[config.mk]
export PLATFORM = asap7
export DESIGN_NAME = cpu_clkctl
export DESIGN_NICKNAME = d
export VERILOG_FILES = /design/src/rtl/cpu_clkctl.sv
export SDC_FILE = /design/constraint.sdc
export NUM_CORES = 1
export LEC_CHECK = 0
export BUFFER_PORTS_ARGS = -buffer_cell BUFx3_ASAP7_75t_R
export CAP_MARGIN = 5
export CORE_UTILIZATION = 36
export CORNER = BC
export CTS_CLUSTER_DIAMETER = 5
export DETAILED_ROUTE_END_ITERATION = 16
export REMOVE_ABC_BUFFERS = 1
export SETUP_SLACK_MARGIN = 30.0
export SLEW_MARGIN = 10
export SYNTH_ARGS = -nofsm -noshare
export SYNTH_HDL_FRONTEND = slang
export SYNTH_SLANG_ARGS = --single-unit
export TNS_END_PERCENT = 50
[constraint.sdc]
# times in ps, capacitances in fF
create_clock -name clki -period 670 [get_ports clki]
set_clock_uncertainty 10 [all_clocks]
set_input_delay 33.5 -clock clki [delete_from_list [all_inputs] [get_ports clki]]
set_output_delay 33.5 -clock clki [all_outputs]
set_load 2 [all_outputs]
[src/rtl/cpu_clkctl.sv]
// CPU clock-enable generator: power-of-two divider, run/step/halt modes,
// power-on/soft reset sequencer and a retired-tick counter for debug display.
module cpu_clkctl #(
    parameter int SEL_W     = 5,
    parameter int RST_TICKS = 3,
    parameter int DB_CYCLES = 16,
    parameter int CNT_W     = 16
) (
    input  logic             clki,
    input  logic             rst_n,
    input  logic [SEL_W-1:0] div_sel,
    input  logic [1:0]       mode,
    input  logic             step_btn,
    input  logic             sw_rst,
    output logic             cpu_ce,
    output logic             cpu_rst,
    output logic [CNT_W-1:0] tick_cnt,
    output logic [1:0]       state
);

    localparam int DIV_W = 1 << SEL_W;
    localparam int DB_W  = $clog2(DB_CYCLES + 1);

    typedef enum logic [1:0] {
        S_RESET_SEQ = 2'b00,
        S_RUN       = 2'b01,
        S_STEP      = 2'b10,
        S_HALT      = 2'b11
    } state_t;

    state_t             state_q, state_d, mode_state;
    logic [DIV_W-1:0]   div_cnt_q, div_cnt_d, div_term;
    logic [SEL_W-1:0]   div_sel_q, div_sel_d;
    logic               div_tick, sel_changed;
    logic               sync1_q, sync1_d, sync2_q, sync2_d;
    logic               stable_q, stable_d, step_req;
    logic [DB_W-1:0]    db_cnt_q, db_cnt_d;
    logic [7:0]         rst_cnt_q, rst_cnt_d;
    logic               cpu_ce_q, cpu_ce_d, cpu_rst_q, cpu_rst_d;
    logic [CNT_W-1:0]   tick_cnt_q, tick_cnt_d;

    always_comb begin
        // Divider: a rate change restarts the period so the new rate is exact.
        div_sel_d   = div_sel;
        div_term    = ({{(DIV_W-1){1'b0}}, 1'b1} << div_sel_q) - {{(DIV_W-1){1'b0}}, 1'b1};
        sel_changed = (div_sel != div_sel_q);
        div_tick    = !sel_changed && (div_cnt_q == div_term);
        div_cnt_d   = (sel_changed || div_tick) ? '0 : div_cnt_q + 1'b1;

        // Button synchroniser and debounce; step_req fires on the accepted rising edge.
        sync1_d  = step_btn;
        sync2_d  = sync1_q;
        stable_d = stable_q;
        db_cnt_d = '0;
        if (sync2_q != stable_q) begin
            if (db_cnt_q == DB_W'(DB_CYCLES - 1)) begin
                stable_d = sync2_q;
            end else begin
                db_cnt_d = db_cnt_q + 1'b1;
            end
        end
        step_req = stable_d && !stable_q;

        case (mode)
            2'b00:   mode_state = S_RUN;
            2'b01:   mode_state = S_STEP;
            default: mode_state = S_HALT;
        endcase

        state_d    = state_q;
        rst_cnt_d  = rst_cnt_q;
        tick_cnt_d = tick_cnt_q;
        cpu_ce_d   = 1'b0;
        if (sw_rst) begin
            state_d    = S_RESET_SEQ;
            rst_cnt_d  = '0;
            tick_cnt_d = '0;
        end else begin
            case (state_q)
                S_RESET_SEQ: begin
                    if (rst_cnt_q == 8'(RST_TICKS)) begin
                        state_d = mode_state;
                    end else if (div_tick) begin
                        cpu_ce_d  = 1'b1;
                        rst_cnt_d = rst_cnt_q + 1'b1;
                    end
                end
                S_RUN: begin
                    cpu_ce_d = div_tick;
                    state_d  = mode_state;
                end
                S_STEP: begin
                    cpu_ce_d = step_req;
                    state_d  = mode_state;
                end
                default: begin
                    state_d = mode_state;
                end
            endcase
            if (cpu_ce_d && state_q != S_RESET_SEQ) begin
                tick_cnt_d = tick_cnt_q + 1'b1;
            end
        end
        cpu_rst_d = (state_d == S_RESET_SEQ);
    end

    always_ff @(posedge clki or negedge rst_n) begin
        if (!rst_n) begin
            state_q    <= S_RESET_SEQ;
            div_cnt_q  <= '0;
            div_sel_q  <= '0;
            sync1_q    <= 1'b0;
            sync2_q    <= 1'b0;
            stable_q   <= 1'b0;
            db_cnt_q   <= '0;
            rst_cnt_q  <= '0;
            cpu_ce_q   <= 1'b0;
            cpu_rst_q  <= 1'b1;
            tick_cnt_q <= '0;
        end else begin
            state_q    <= state_d;
            div_cnt_q  <= div_cnt_d;
            div_sel_q  <= div_sel_d;
            sync1_q    <= sync1_d;
            sync2_q    <= sync2_d;
            stable_q   <= stable_d;
            db_cnt_q   <= db_cnt_d;
            rst_cnt_q  <= rst_cnt_d;
            cpu_ce_q   <= cpu_ce_d;
            cpu_rst_q  <= cpu_rst_d;
            tick_cnt_q <= tick_cnt_d;
        end
    end

    assign cpu_ce   = cpu_ce_q;
    assign cpu_rst  = cpu_rst_q;
    assign tick_cnt = tick_cnt_q;
    assign state    = state_q;

endmodule

## Word level (Yosys, flattened, before mapping)

Index checks and enable logic that the tools add are counted.

| operators by class | value |
|---|---|
| divide/modulo/power cells | 0 |
| shift operators | 1 |
| bitwise operators | 0 |
| mux-type cells | 20 |
| $lt $le $gt $ge | 0 |
| $add $sub $neg | 5 |
| reduce and logical (&&, ||, !) cells | 14 |
| equality and inequality tests | 9 |
| $mul | 0 |

Operators with widths:

| kind | count |
|---|---|
| $add 32x1->32 const B | 1 |
| $eq 32x32->1 | 1 |
| $mux 16 | 2 |
| $mux 32 | 1 |
| $mux 8 | 4 |
| $shl 1x5->32 const A | 1 |
| $sub 32x1->32 const B | 1 |
| $add 16x1->16 const B | 1 |
| $mux 5 | 2 |
| $add 8x1->8 const B | 1 |
| $eq 8x2->1 const B | 1 |
| $reduce_bool 2->1 | 4 |
| $logic_not 2->1 | 3 |
| $mux 1 | 6 |
| $mux 2 | 3 |
| $add 5x1->5 const B | 1 |
| $eq 5x4->1 const B | 1 |
| $ne 5x5->1 | 1 |
| $eq 2x1->1 const B | 2 |
| $pmux 2 s2 | 1 |
| $logic_and 1x1->1 | 3 |
| $pmux 1 s3 | 1 |
| $reduce_and 3->1 | 1 |
| $eq 2x2->1 const B | 1 |
| 4 further kinds | 5 |

| storage, ports and cells | value |
|---|---|
| register bits | 73 |
| ROM bits | 0 |
| memories kept | 0 |
| input port bits | 11 |
| logic and storage cells | 60 |
| bits in writable memories | 0 |
| latch bits | 0 |
| output and inout port bits | 20 |

## Longest topological paths before layout

Gate-level depths: netlist (run 1).

| depth | value |
|---|---|
| depth in word-level cells | 11 |
| gate-level depth with buffers | 11 |
| mapped depth without buffers | 8 |

## Worst setup path after synthesis (run 1)

OpenSTA, ideal clock, no wires.

| timing | value |
|---|---|
| path kind | register to register |
| from | register div_cnt_q[0] |
| to | register div_cnt_q[26] |
| path buffers | 1 |
| arrival time | 320.4 ps |
| required time | 645.2 ps |
| cell stages (with the launch flop) | 10 |
| setup time | 14.8 ps |
| path slack | 324.9 ps |
| clock period less this slack | 345.1 ps |
| cell sequence | DFFASRHQNx1 -> BUFx6f -> OR5x1 -> OR4x1 -> OR5x1 -> OR4x1 -> OR5x1 -> OR3x1 -> NAND2x1 -> AND3x2 |

| on the way | value |
|---|---|
| word-level cells in the longest chain between the ends | 4 |
| elaborated cells between the ends (all ways) | 5 |
| those cells by class | add/sub: 1; eq/ne: 1; mux: 1; reduce/logical: 2 |

RTL lines:

| element | RTL line | text |
|---|---|---|
| start, declared | 32 | `logic [DIV_W-1:0] div_cnt_q, div_cnt_d, div_term;` |
| start signal, assigned | 122 | `div_cnt_q <= div_cnt_d;` |
| parallel branches: the longest is 3 deep, another holds $add 32x1->32 | - |  |
| $mux 32 * | 48 | `div_cnt_d = (sel_changed \|\| div_tick) ? '0 : div_cnt_q + 1'b1;` |
| net div_cnt_d[26] | 32 |  |

Mark *: on every way through the listed nets, which the timed path passes.
A chain may end at the register's enable or synchronous reset.

## Worst setup path in the final report (run 1)

| timing | value |
|---|---|
| from | register div_sel_q[4] |
| to | register div_cnt_q[14] |

| on the way | value |
|---|---|
| word-level cells in the longest chain between the ends | 6 |
| elaborated cells between the ends (all ways) | 8 |
| those cells by class | add/sub: 1; eq/ne: 2; shift: 1; mux: 1; reduce/logical: 3 |

RTL lines:

| element | RTL line | text |
|---|---|---|
| start, declared | 33 | `logic [SEL_W-1:0] div_sel_q, div_sel_d;` |
| start signal, assigned | 123 | `div_sel_q <= div_sel_d;` |
| $shl 1x5->32 | 45 | `div_term = ({{(DIV_W-1){1'b0}}, 1'b1} << div_sel_q) - {{(DIV_W-1){1'b0}}, 1'b1};` |
| $sub 32x1->32 | 45 |  |
| $eq 32x32->1 | 47 | `div_tick = !sel_changed && (div_cnt_q == div_term);` |
| $logic_and 1x1->1 | 47 |  |
| $logic_or 1x1->1 * | 48 |  |
| $mux 32 * | 48 |  |
| net div_cnt_d[14] | 32 |  |

The timed path passes the listed nets; every way through them passes the cells marked *.

==> summary.txt, run 1 <==
Clock network
  – TritonCTS sink count: 73
  – H-tree depth: 3
  – CTS tree: built
  – Root Buffer Master: BUFx4
  – Clock buffer depth: 2
  – Clock transition at path regs: 19 ps
  – Clk Latency, worst-skew pair: 50 ps
  – CTS resizes: 0
  – CTS buffer count: 9

Routing
  – Vias/cell: 6.958
  – Wire per inst: 1.969 um
  – Via count: 5128
  – Drt first pass iters: 3
  – Drt drc: 0
  – DRT Wirelength: 1.451 mm
  – Antenna viol nets, final: 0
  – Iter 0 DRT Violations: 119

Outcome
  – Status: complete, but fails checks
  – Failing checks: hold timing

Worst setup path
  – Setup crit start: div_sel_q[4]
  – Crit path kind: reg2reg
  – Crit-path max FO: 34
  – CP startpoint kind: flop
  – Worst Path Arrival: 458 ps
  – Reg-to-reg startpoint: div_sel_q[4]
  – Critical Path RT: 695 ps
  – Reg2Reg Setup Slack: 237 ps
  – Reg-to-reg critical path endpoint: div_cnt_q[14]
  – Worst-case reg-to-reg path depth: 8
  – Critical Path End Type: flop
  – Crit path to: div_cnt_q[14]

Synth
  – Synthesized area: 70.28 um2
  – #FFs+latches synth: 73
  – Avg Inst Size Synth: 0.1351 um2
  – Synth top cells by count: DFFASRHQNx1, AND3x1, INVx1
  – Area leader, netlist: DFFASRHQNx1
  – Synth cell types: 37
  – Synth top area share: 39.38%
  – Cells after Synth: 520
  – Compound-Gate Fraction of Synth Area: 16.41%
  – Adder-Cell Fraction of Synth Area: 0%
  – Sequential-to-total area share from yosys stat: 39.38%
  – Xor-xnor portion of the synthesized cell area: 5.249%
  – Main synth FF type: DFFASRHQNx1
  – Simple-gate share of the synthesized area: 32.41%
  – Fraction of registers with async set/reset: 100.0%
  – Yosys Warn Count: 1
  – Synth top area cells: DFFASRHQNx1, AND3x1, OR3x1, NAND2x1, INVx1
  – Largest family of logic cells by synthesized area: simple AND/OR/NAND/NOR gates
  – Most frequent cell after synthesis: DFFASRHQNx1

Timing
  – Final setup fails: 0
  – Min Hold Slack: -5.167 ps
  – Fmax: 2311 MHz
  – Final worst-path cycle share: 64.60%
  – Total negative slack: 0 ps
  – Max-slew violations: 0
  – RSZ-0062 raised after global routing: no
  – Max transition margin: 32.13%
  – Crit path time final: 432.8 ps
  – Worst Tran Pin Value: 217.2 ps
  – Final Hold Viols: 3
  – Worst Setup Slack, final: 237.2 ps

Place
  – Gpl congestion: 0.6131
  – Post-DP HPWL: 1.031 mm
  – Setup WS pre-CTS: 248.6 ps
  – Count of input and output buffers: 30

Power and ir drop
  – Pwr per Cell Area: 3220 nW/um2
  – Max IR drop VDD: 1.258 mV
  – Leak: 39.51 nW

Die
  – Chip height: 15.97 um
  – Die area: 255.1 um2
  – Die Span X: 15.97 um
  – I/O pins: 31
  – Initial Utilization: 36.63%
  – Core ar.: 191.8 um2
  – Site Rows: 51

Global routing
  – Number of global-route vias before repair: 4816
  – Final global-route overflow total: 0
  – GRT Util Overall: 6.864%
  – First-pass GRT wire length: 2.332 mm
  – Largest net degree at the start of global routing: 74

Job
  – MaxCap Viol Count: 0

Cells and area
  – Nets@finish: 641
  – Ratio of cells with drive above 1 in the final layout: 25.98%
  – Diode count: 0
  – P&R area growth vs syn: 15.02%

Worst hold path
  – Worst hold path type: in2async
==> sequential cells by signal, summed over array words and instances (netlist names) <==
signal,flops
state,2
stable_q,1
div_sel_q,5
cpu_ce,1
sync1_q,1
rst_cnt_q,8
db_cnt_q,5
tick_cnt,16
div_cnt_q,32
sync2_q,1
cpu_rst,1
==> metrics by stage <==
step                hold WS [ps]  total power (W)  utilization, %  area, um2  instances
detailed placement         21.23        0.0001347           40.09      76.91        696
global placement           21.04        0.0001342           40.09      76.91        696
CTS                        1.153        0.0002618           42.13      80.83        737
finish                    -5.167        0.0002603           42.13      80.83        737
global route             0.09263        0.0002679           42.13      80.83        737
floorplan                 -2.292        0.0001258               -      71.31        564
==> cell families after synthesis <==
logic type      Yosys count
buf+inv                  84
xor+xnor                 23
other cells               1
flops                    73
compound gates           95
simple gates            244
==> how the worst min path moves through the flow <==
stage | depth (start not counted) | to | start
final | 1 | tick_cnt[15] | rst_n
after global routing | 4 | state[0] | mode[0]
after detailed placement | 1 | sync2_q | sync1_q
after floorplan | 0 | cpu_rst | rst_n
after CTS | 4 | state[0] | mode[0]
after global placement | 1 | sync2_q | sync1_q
==> worst max-delay path, stage by stage, from the launching register on <==
cell         delay (ps)
DFFASRHQNx1         120
OA211x2              70
OR3x1                21
OA211x2              28
AND5x1               20
AND3x1               24
NAND2x1              28
AND2x2               48
AND3x1               28
==> placed cells by master (no fill, tap or decap), drive strengths merged, types with 2 or more instances in the layout <==
cell type,synthesis,layout
AO31,2,2
OR2,15,15
AND4,14,14
AND2,18,18
AO211,2,2
OA211,9,9
AND5,11,11
OR3,40,40
NAND2,37,37
AND3,66,66
OA221,2,2
AOI211,5,5
NAND3,4,4
OR4,5,5
TIEHI,1,73
INV,56,60
OA21,19,19
AO21,19,19
OAI21,19,19
XNOR2,14,14
NOR3,3,3
BUF,28,66
AOI21,11,11
NOR2,21,21
OR5,10,10
XOR2,9,9
DFFASRHQN,73,73
==> per-layer routing <==
metal / wire length, um / up-vias / global-route usage [%]
M4: 85 / 24 / 1.558
M6: 0 / 0 / 0
M7: 0 / - / 0
M2: 579 / 2912 / 15.63
M5: 23 / 0 / 1.475
M3: 764 / 224 / 14.56
M1: - / 1968 / -
==> where the power goes <==
| part | switching [W] | internal (W) |
|---|---|---|
| clock network | 0.0000672 | 0.0000581 |
| registers | 0.00000636 | 0.0000949 |
| logic | 0.0000187 | 0.0000151 |
| total | 0.0000922 | 0.000168 |
==> cell type report <==
class,count,area (um2)
clock inverters,5,0.7144
clock buffers,11,1.385
repair buffers,55,4.447
well taps,102,2.974
fillers,943,111.0
inverters,56,2.449
flip-flops and latches,73,27.67
tie cells,73,3.193
multi-input cells,362,38.00
==> repair_timing <==
| action | 4_1_cts | 5_1_grt |
|---|---|---|
| hold buffers | 25 | 0 |
| setup buffers | 0 | 0 |
| endpoints found under the hold margin | 14 | 0 |
No activity file was read; power rests on OpenSTA's default activity.
==> inputs of run 2 (changes only) <==
Clock period 670 ps to 420 ps, I/O delays scaled along.
==> summary.txt, run 2 (same netlist as run 1, synthesis figures left out) <==
Clock network
  – Root Buffer Master: BUFx4
  – CTS tree: built
  – CTS resizes: 0
  – Clock buffer depth: 2
  – TritonCTS sink count: 73
  – CTS buffer count: 9
  – H-tree depth: 3
  – Clk Latency, worst-skew pair: 50 ps
  – Clock transition at path regs: 19 ps

Routing
  – Vias/cell: 6.971
  – Antenna viol nets, final: 0
  – DRT Wirelength: 1.447 mm
  – Via count: 5228
  – Iter 0 DRT Violations: 200
  – Drt drc: 0
  – Wire per inst: 1.929 um
  – Drt first pass iters: 6

Die
  – Core ar.: 191.8 um2
  – Initial Utilization: 36.63%
  – Die area: 255.1 um2
  – Site Rows: 51
  – I/O pins: 31
  – Die Span X: 15.97 um
  – Chip height: 15.97 um

Worst setup path
  – Crit path kind: reg2reg
  – Crit-path max FO: 26
  – Critical Path End Type: flop
  – CP startpoint kind: flop
  – Slowest CP cell: DFFASRHQNx1
  – Worst Path Arrival: 409 ps
  – Slowest stage delay, CP: 85 ps
  – CP Cell Sequence: BUFx3 > AOI211x1 > OA211x2 > AO211x2 > AND5x1 > AND3x1 > NAND2x1 > AND2x2 > AND3x2
  – Critical Path RT: 445 ps

Outcome
  – Status: complete, but fails checks
  – Failing checks: hold timing

Cells and area
  – Top reg by flops: div_cnt_q
  – Most frequent cells in the layout: DFFASRHQNx1, TIEHIx1, AND3x1
  – Max FFs per register: 32
  – P&R area growth vs syn: 16.68%
  – Nets@finish: 654
  – Fill cell count: 933
  – Ratio of cells with drive above 1 in the final layout: 27.47%
  – Diode count: 0
  – Core Util, Final: 42.74%
  – Fin cells: 750

Timing
  – Total negative slack: 0 ps
  – Final worst-path cycle share: 91.27%
  – Min Hold Slack: -0.2989 ps
  – Fmax: 2609 MHz
  – RSZ-0062 raised after global routing: no
  – Crit path time final: 383.3 ps
  – Final Hold Viols: 1
  – Max-slew violations: 0
  – Worst Tran Pin Value: 197.5 ps
  – Final setup fails: 0
  – Max transition margin: 38.27%

Place
  – Placed Cells: 700
  – Post-DP HPWL: 1.047 mm
  – Gpl congestion: 0.5926
  – Count of input and output buffers: 30

Power and ir drop
  – Max IR drop VDD: 1.995 mV
  – Leak: 40.38 nW
  – Pwr per Cell Area: 5125 nW/um2

Worst hold path
  – Worst hold path type: in2async

Global routing
  – GRT Util Overall: 6.875%
  – Final global-route overflow total: 0
  – Largest net degree at the start of global routing: 74
  – First-pass GRT wire length: 2.335 mm
  – Number of global-route vias before repair: 4965

Job
  – MaxCap Viol Count: 0
## run 2: cell count changes in the layout (fill, tap and decap cells not counted), sizes merged
cell / delta
INV: -1
BUF: +14
## run 2: metal layers
layer,wire (um),vias to the layer above,track usage (%)
M7,0,-,0
M6,2,0,0
M5,35,2,1.789
M4,87,36,1.588
M3,767,232,14.97
M2,554,2964,14.88
M1,-,1994,-
## run 2: worst max-delay path: cells and delay by family (launching register included)
family	cells	cell delay, ps
AO/OA/AOI/OAI	3	64
AND/OR/NAND/NOR	5	160
buffers and inverters	1	31
flip-flops	1	85
## run 2: report_power, final
group          internal (W)  leakage [nW]  switching [W]
combinational     0.0000251          31.4      0.0000354
sequential         0.000151          7.44     0.00000528
clock              0.000101          1.58       0.000102
## run 2: worst paths after layout
| path | start | to | slack, ps | cells past startpoint |
|---|---|---|---|---|
| setup / recovery | div_sel_q[1] | div_cnt_q[26] | 37 | 9 |
| max in group asynchronous | rst_n | cpu_rst | 325 | 2 |
| hold reg to reg | sync1_q | sync2_q | 21 | 1 |
| hold / removal | rst_n | tick_cnt[15] | -0.3 | 2 |
| min in group clki | step_btn | sync1_q | 7 | 5 |
| setup reg to reg | div_sel_q[1] | div_cnt_q[26] | 37 | 9 |
## run 2: through the flow
stage                     setup slack [ps]  hold slack (ps)  area, um2  power (W)
after floorplan                      36.98           -14.79      71.31  0.0002007
after global placement               53.50            11.28      77.38  0.0002145
after detailed placement             50.82            11.27      77.38  0.0002151
after CTS                            47.45            4.547      82.00  0.0004232
after global routing                 32.31            3.273      82.00  0.0004347
final                                36.66          -0.2989      82.00  0.0004202
## run 2: timing repair
action | in CTS | in global routing
hold buffers | 34 | 0
endpoints found under the hold margin | 39 | 0
setup buffers | 0 | 0
## run 2: cell type report
cell class                 instances  area (um2)  share of cell area, %
clock buffer                      12       1.560                  1.903
multi-input combinational        362       38.00                  46.34
timing repair buffer              68       5.570                  6.792
tap                              102       2.974                  3.627
clock inverter                     4      0.5832                 0.7112
inverter                          56       2.449                  2.987
sequential                        73       27.67                  33.75
tie                               73       3.193                  3.894
==> inputs of run 3 (changes only) <==
Clock period 420 ps to 495 ps, I/O delays scaled along.
==> summary.txt, run 3 (same netlist as run 1, synthesis figures left out) <==
Cells and area
  – Area of the multi-input gates: 38.00 um2
  – P&R area growth vs syn: 15.97%
  – Nets@finish: 653
  – Seq. cell area: 27.67 um2
  – Ratio of cells with drive above 1 in the final layout: 27.36%
  – Core Util, Final: 42.48%
  – Diode count: 0
  – Max FFs per register: 32
  – Top reg by flops: div_cnt_q
  – Fill cell count: 968
  – Most frequent cells in the layout: DFFASRHQNx1, TIEHIx1, AND3x1

Global routing
  – Final global-route overflow total: 0
  – GRT Max-Usage Layer: M2
  – Largest net degree at the start of global routing: 74
  – GRT Util Overall: 6.892%
  – M3 Use GR: 14.26%
  – GR M2 Demand/Resource: 16.01%
  – GR Layer Usage M4: 1.618%
  – First-pass GRT wire length: 2.364 mm
  – Number of global-route vias before repair: 4858

Outcome
  – Status: finished, final reports clean

Timing
  – Final worst-path cycle share: 80.53%
  – Min Hold Slack: 3.222 ps
  – Total negative slack: 0 ps
  – Final Hold Viols: 0
  – Max transition margin: 37.81%
  – Worst Setup Slack, final: 96.37 ps
  – Crit path time final: 398.6 ps
  – Fmax: 2509 MHz
  – RSZ-0062 raised after global routing: no
  – Max-slew violations: 0
  – Final setup fails: 0
  – Worst Tran Pin Value: 199.0 ps

Die
  – I/O pins: 31
  – Core ar.: 191.8 um2
  – Die area: 255.1 um2
  – Initial Utilization: 36.63%
  – Site Rows: 51
  – Chip height: 15.97 um
  – Die Span X: 15.97 um

Routing
  – Via count: 5245
  – DRT Wirelength: 1.455 mm
  – Wire per inst: 1.943 um
  – Routed M2 length: 575 um
  – Antenna viol nets, final: 0
  – Iter 0 DRT Violations: 146
  – M3 wire len: 758 um
  – Routed wl M4: 93 um
  – Drt drc: 0
  – Drt first pass iters: 3
  – Vias/cell: 7.003

Clock network
  – Clock buffer depth: 2
  – Postcts setup bufs: 0
  – CTS buffer count: 9
  – CTS tree: built
  – Root Buffer Master: BUFx4
  – Clk Latency, worst-skew pair: 48 ps
  – TritonCTS sink count: 73
  – Clock transition at path regs: 19 ps
  – H-tree depth: 3

Job
  – MaxCap Viol Count: 0

Worst setup path
  – Reg-to-reg startpoint: div_sel_q[3]
  – CP Cell Sequence: NAND3x1 > OR3x1 > OA211x2 > AND5x1 > AND4x1 > AO21x1 > AND3x1 > OA21x2
  – Crit-path max FO: 26
  – Critical Path End Type: flop
  – CP startpoint kind: flop
  – Top delay family on crit path: simple AND/OR/NAND/NOR gates
  – Worst Path Arrival: 423 ps
  – Worst path bufs/invs: 0
  – Worst-case reg-to-reg path depth: 8
  – Worst path depth: 8
  – Slowest stage delay, CP: 108 ps
  – Slowest CP cell: DFFASRHQNx1
  – Reg-to-reg critical path endpoint: tick_cnt[5]
  – Crit path kind: reg2reg
  – Setup crit start: div_sel_q[3]
  – Reg2Reg Setup Slack: 96 ps
  – Critical Path RT: 519 ps

Place
  – Post-DP HPWL: 1.039 mm
  – Setup WS pre-CTS: 105.2 ps
  – Gpl congestion: 0.6063
  – Count of input and output buffers: 30

Worst hold path
  – Worst hold path type: in2async

Power and ir drop
  – Max IR drop VDD: 1.583 mV
  – Pwr per Cell Area: 4254 nW/um2
  – Leak: 40.03 nW
  – Total Power: 0.0003467 W
## run 3: cell count changes in the layout (fill, tap and decap cells not counted), sizes merged
cell / delta
CKINVDC: -1
## run 3: worst reg2reg max path, stage by stage (launching register included)
cell         delay, ps
DFFASRHQNx1        108
NAND3x1             65
OR3x1               22
OA211x2             20
AND5x1              36
AND4x1              34
AO21x1              45
AND3x1              30
OA21x2              16
## run 3: power breakdown
part | internal (W) | total (W) | switching (W)
combinational | 0.0000213 | 0.0000494 | 0.0000280
sequential | 0.000129 | 0.000135 | 0.00000642
clock | 0.0000814 | 0.000162 | 0.0000809
## run 3: layer usage
layer	vias to the layer above	part of all wire [%]
M1	1992	-
M2	2979	40
M3	246	52
M4	28	6.4
M5	0	1.9
M6	0	0
M7	-	0
## run 3: layout make-up
cell class / count / share of cell area, %
multi-input cells: 362 / 46.62
flip-flops and latches: 73 / 33.95
repair buffers: 67 / 6.601
tie cells: 73 / 3.918
well taps: 102 / 3.649
inverters: 56 / 3.005
clock buffers: 13 / 1.932
clock inverters: 3 / 0.3220
## run 3: stage by stage
stage               std cells  instance area [um2]
finish                    749                81.50
global route              749                81.50
CTS                       749                81.50
detailed placement        700                77.26
global placement          700                77.26
floorplan                 564                71.31
## run 3: worst max-delay path by stage
stage | slack [ps] | endpoint
after floorplan | 112 | div_cnt_q[26]
after global placement | 114 | tick_cnt[13]
after detailed placement | 105 | tick_cnt[5]
after CTS | 103 | tick_cnt[11]
after global routing | 85 | tick_cnt[7]
final | 96 | tick_cnt[5]
## run 3: timing repair
| action | 4_1_cts | 5_1_grt |
|---|---|---|
| hold buffers | 33 | 0 |
| hold endpoints to repair | 16 | 0 |
| endpoints found under the setup margin | 0 | 0 |
| resized for setup | 0 | 0 |
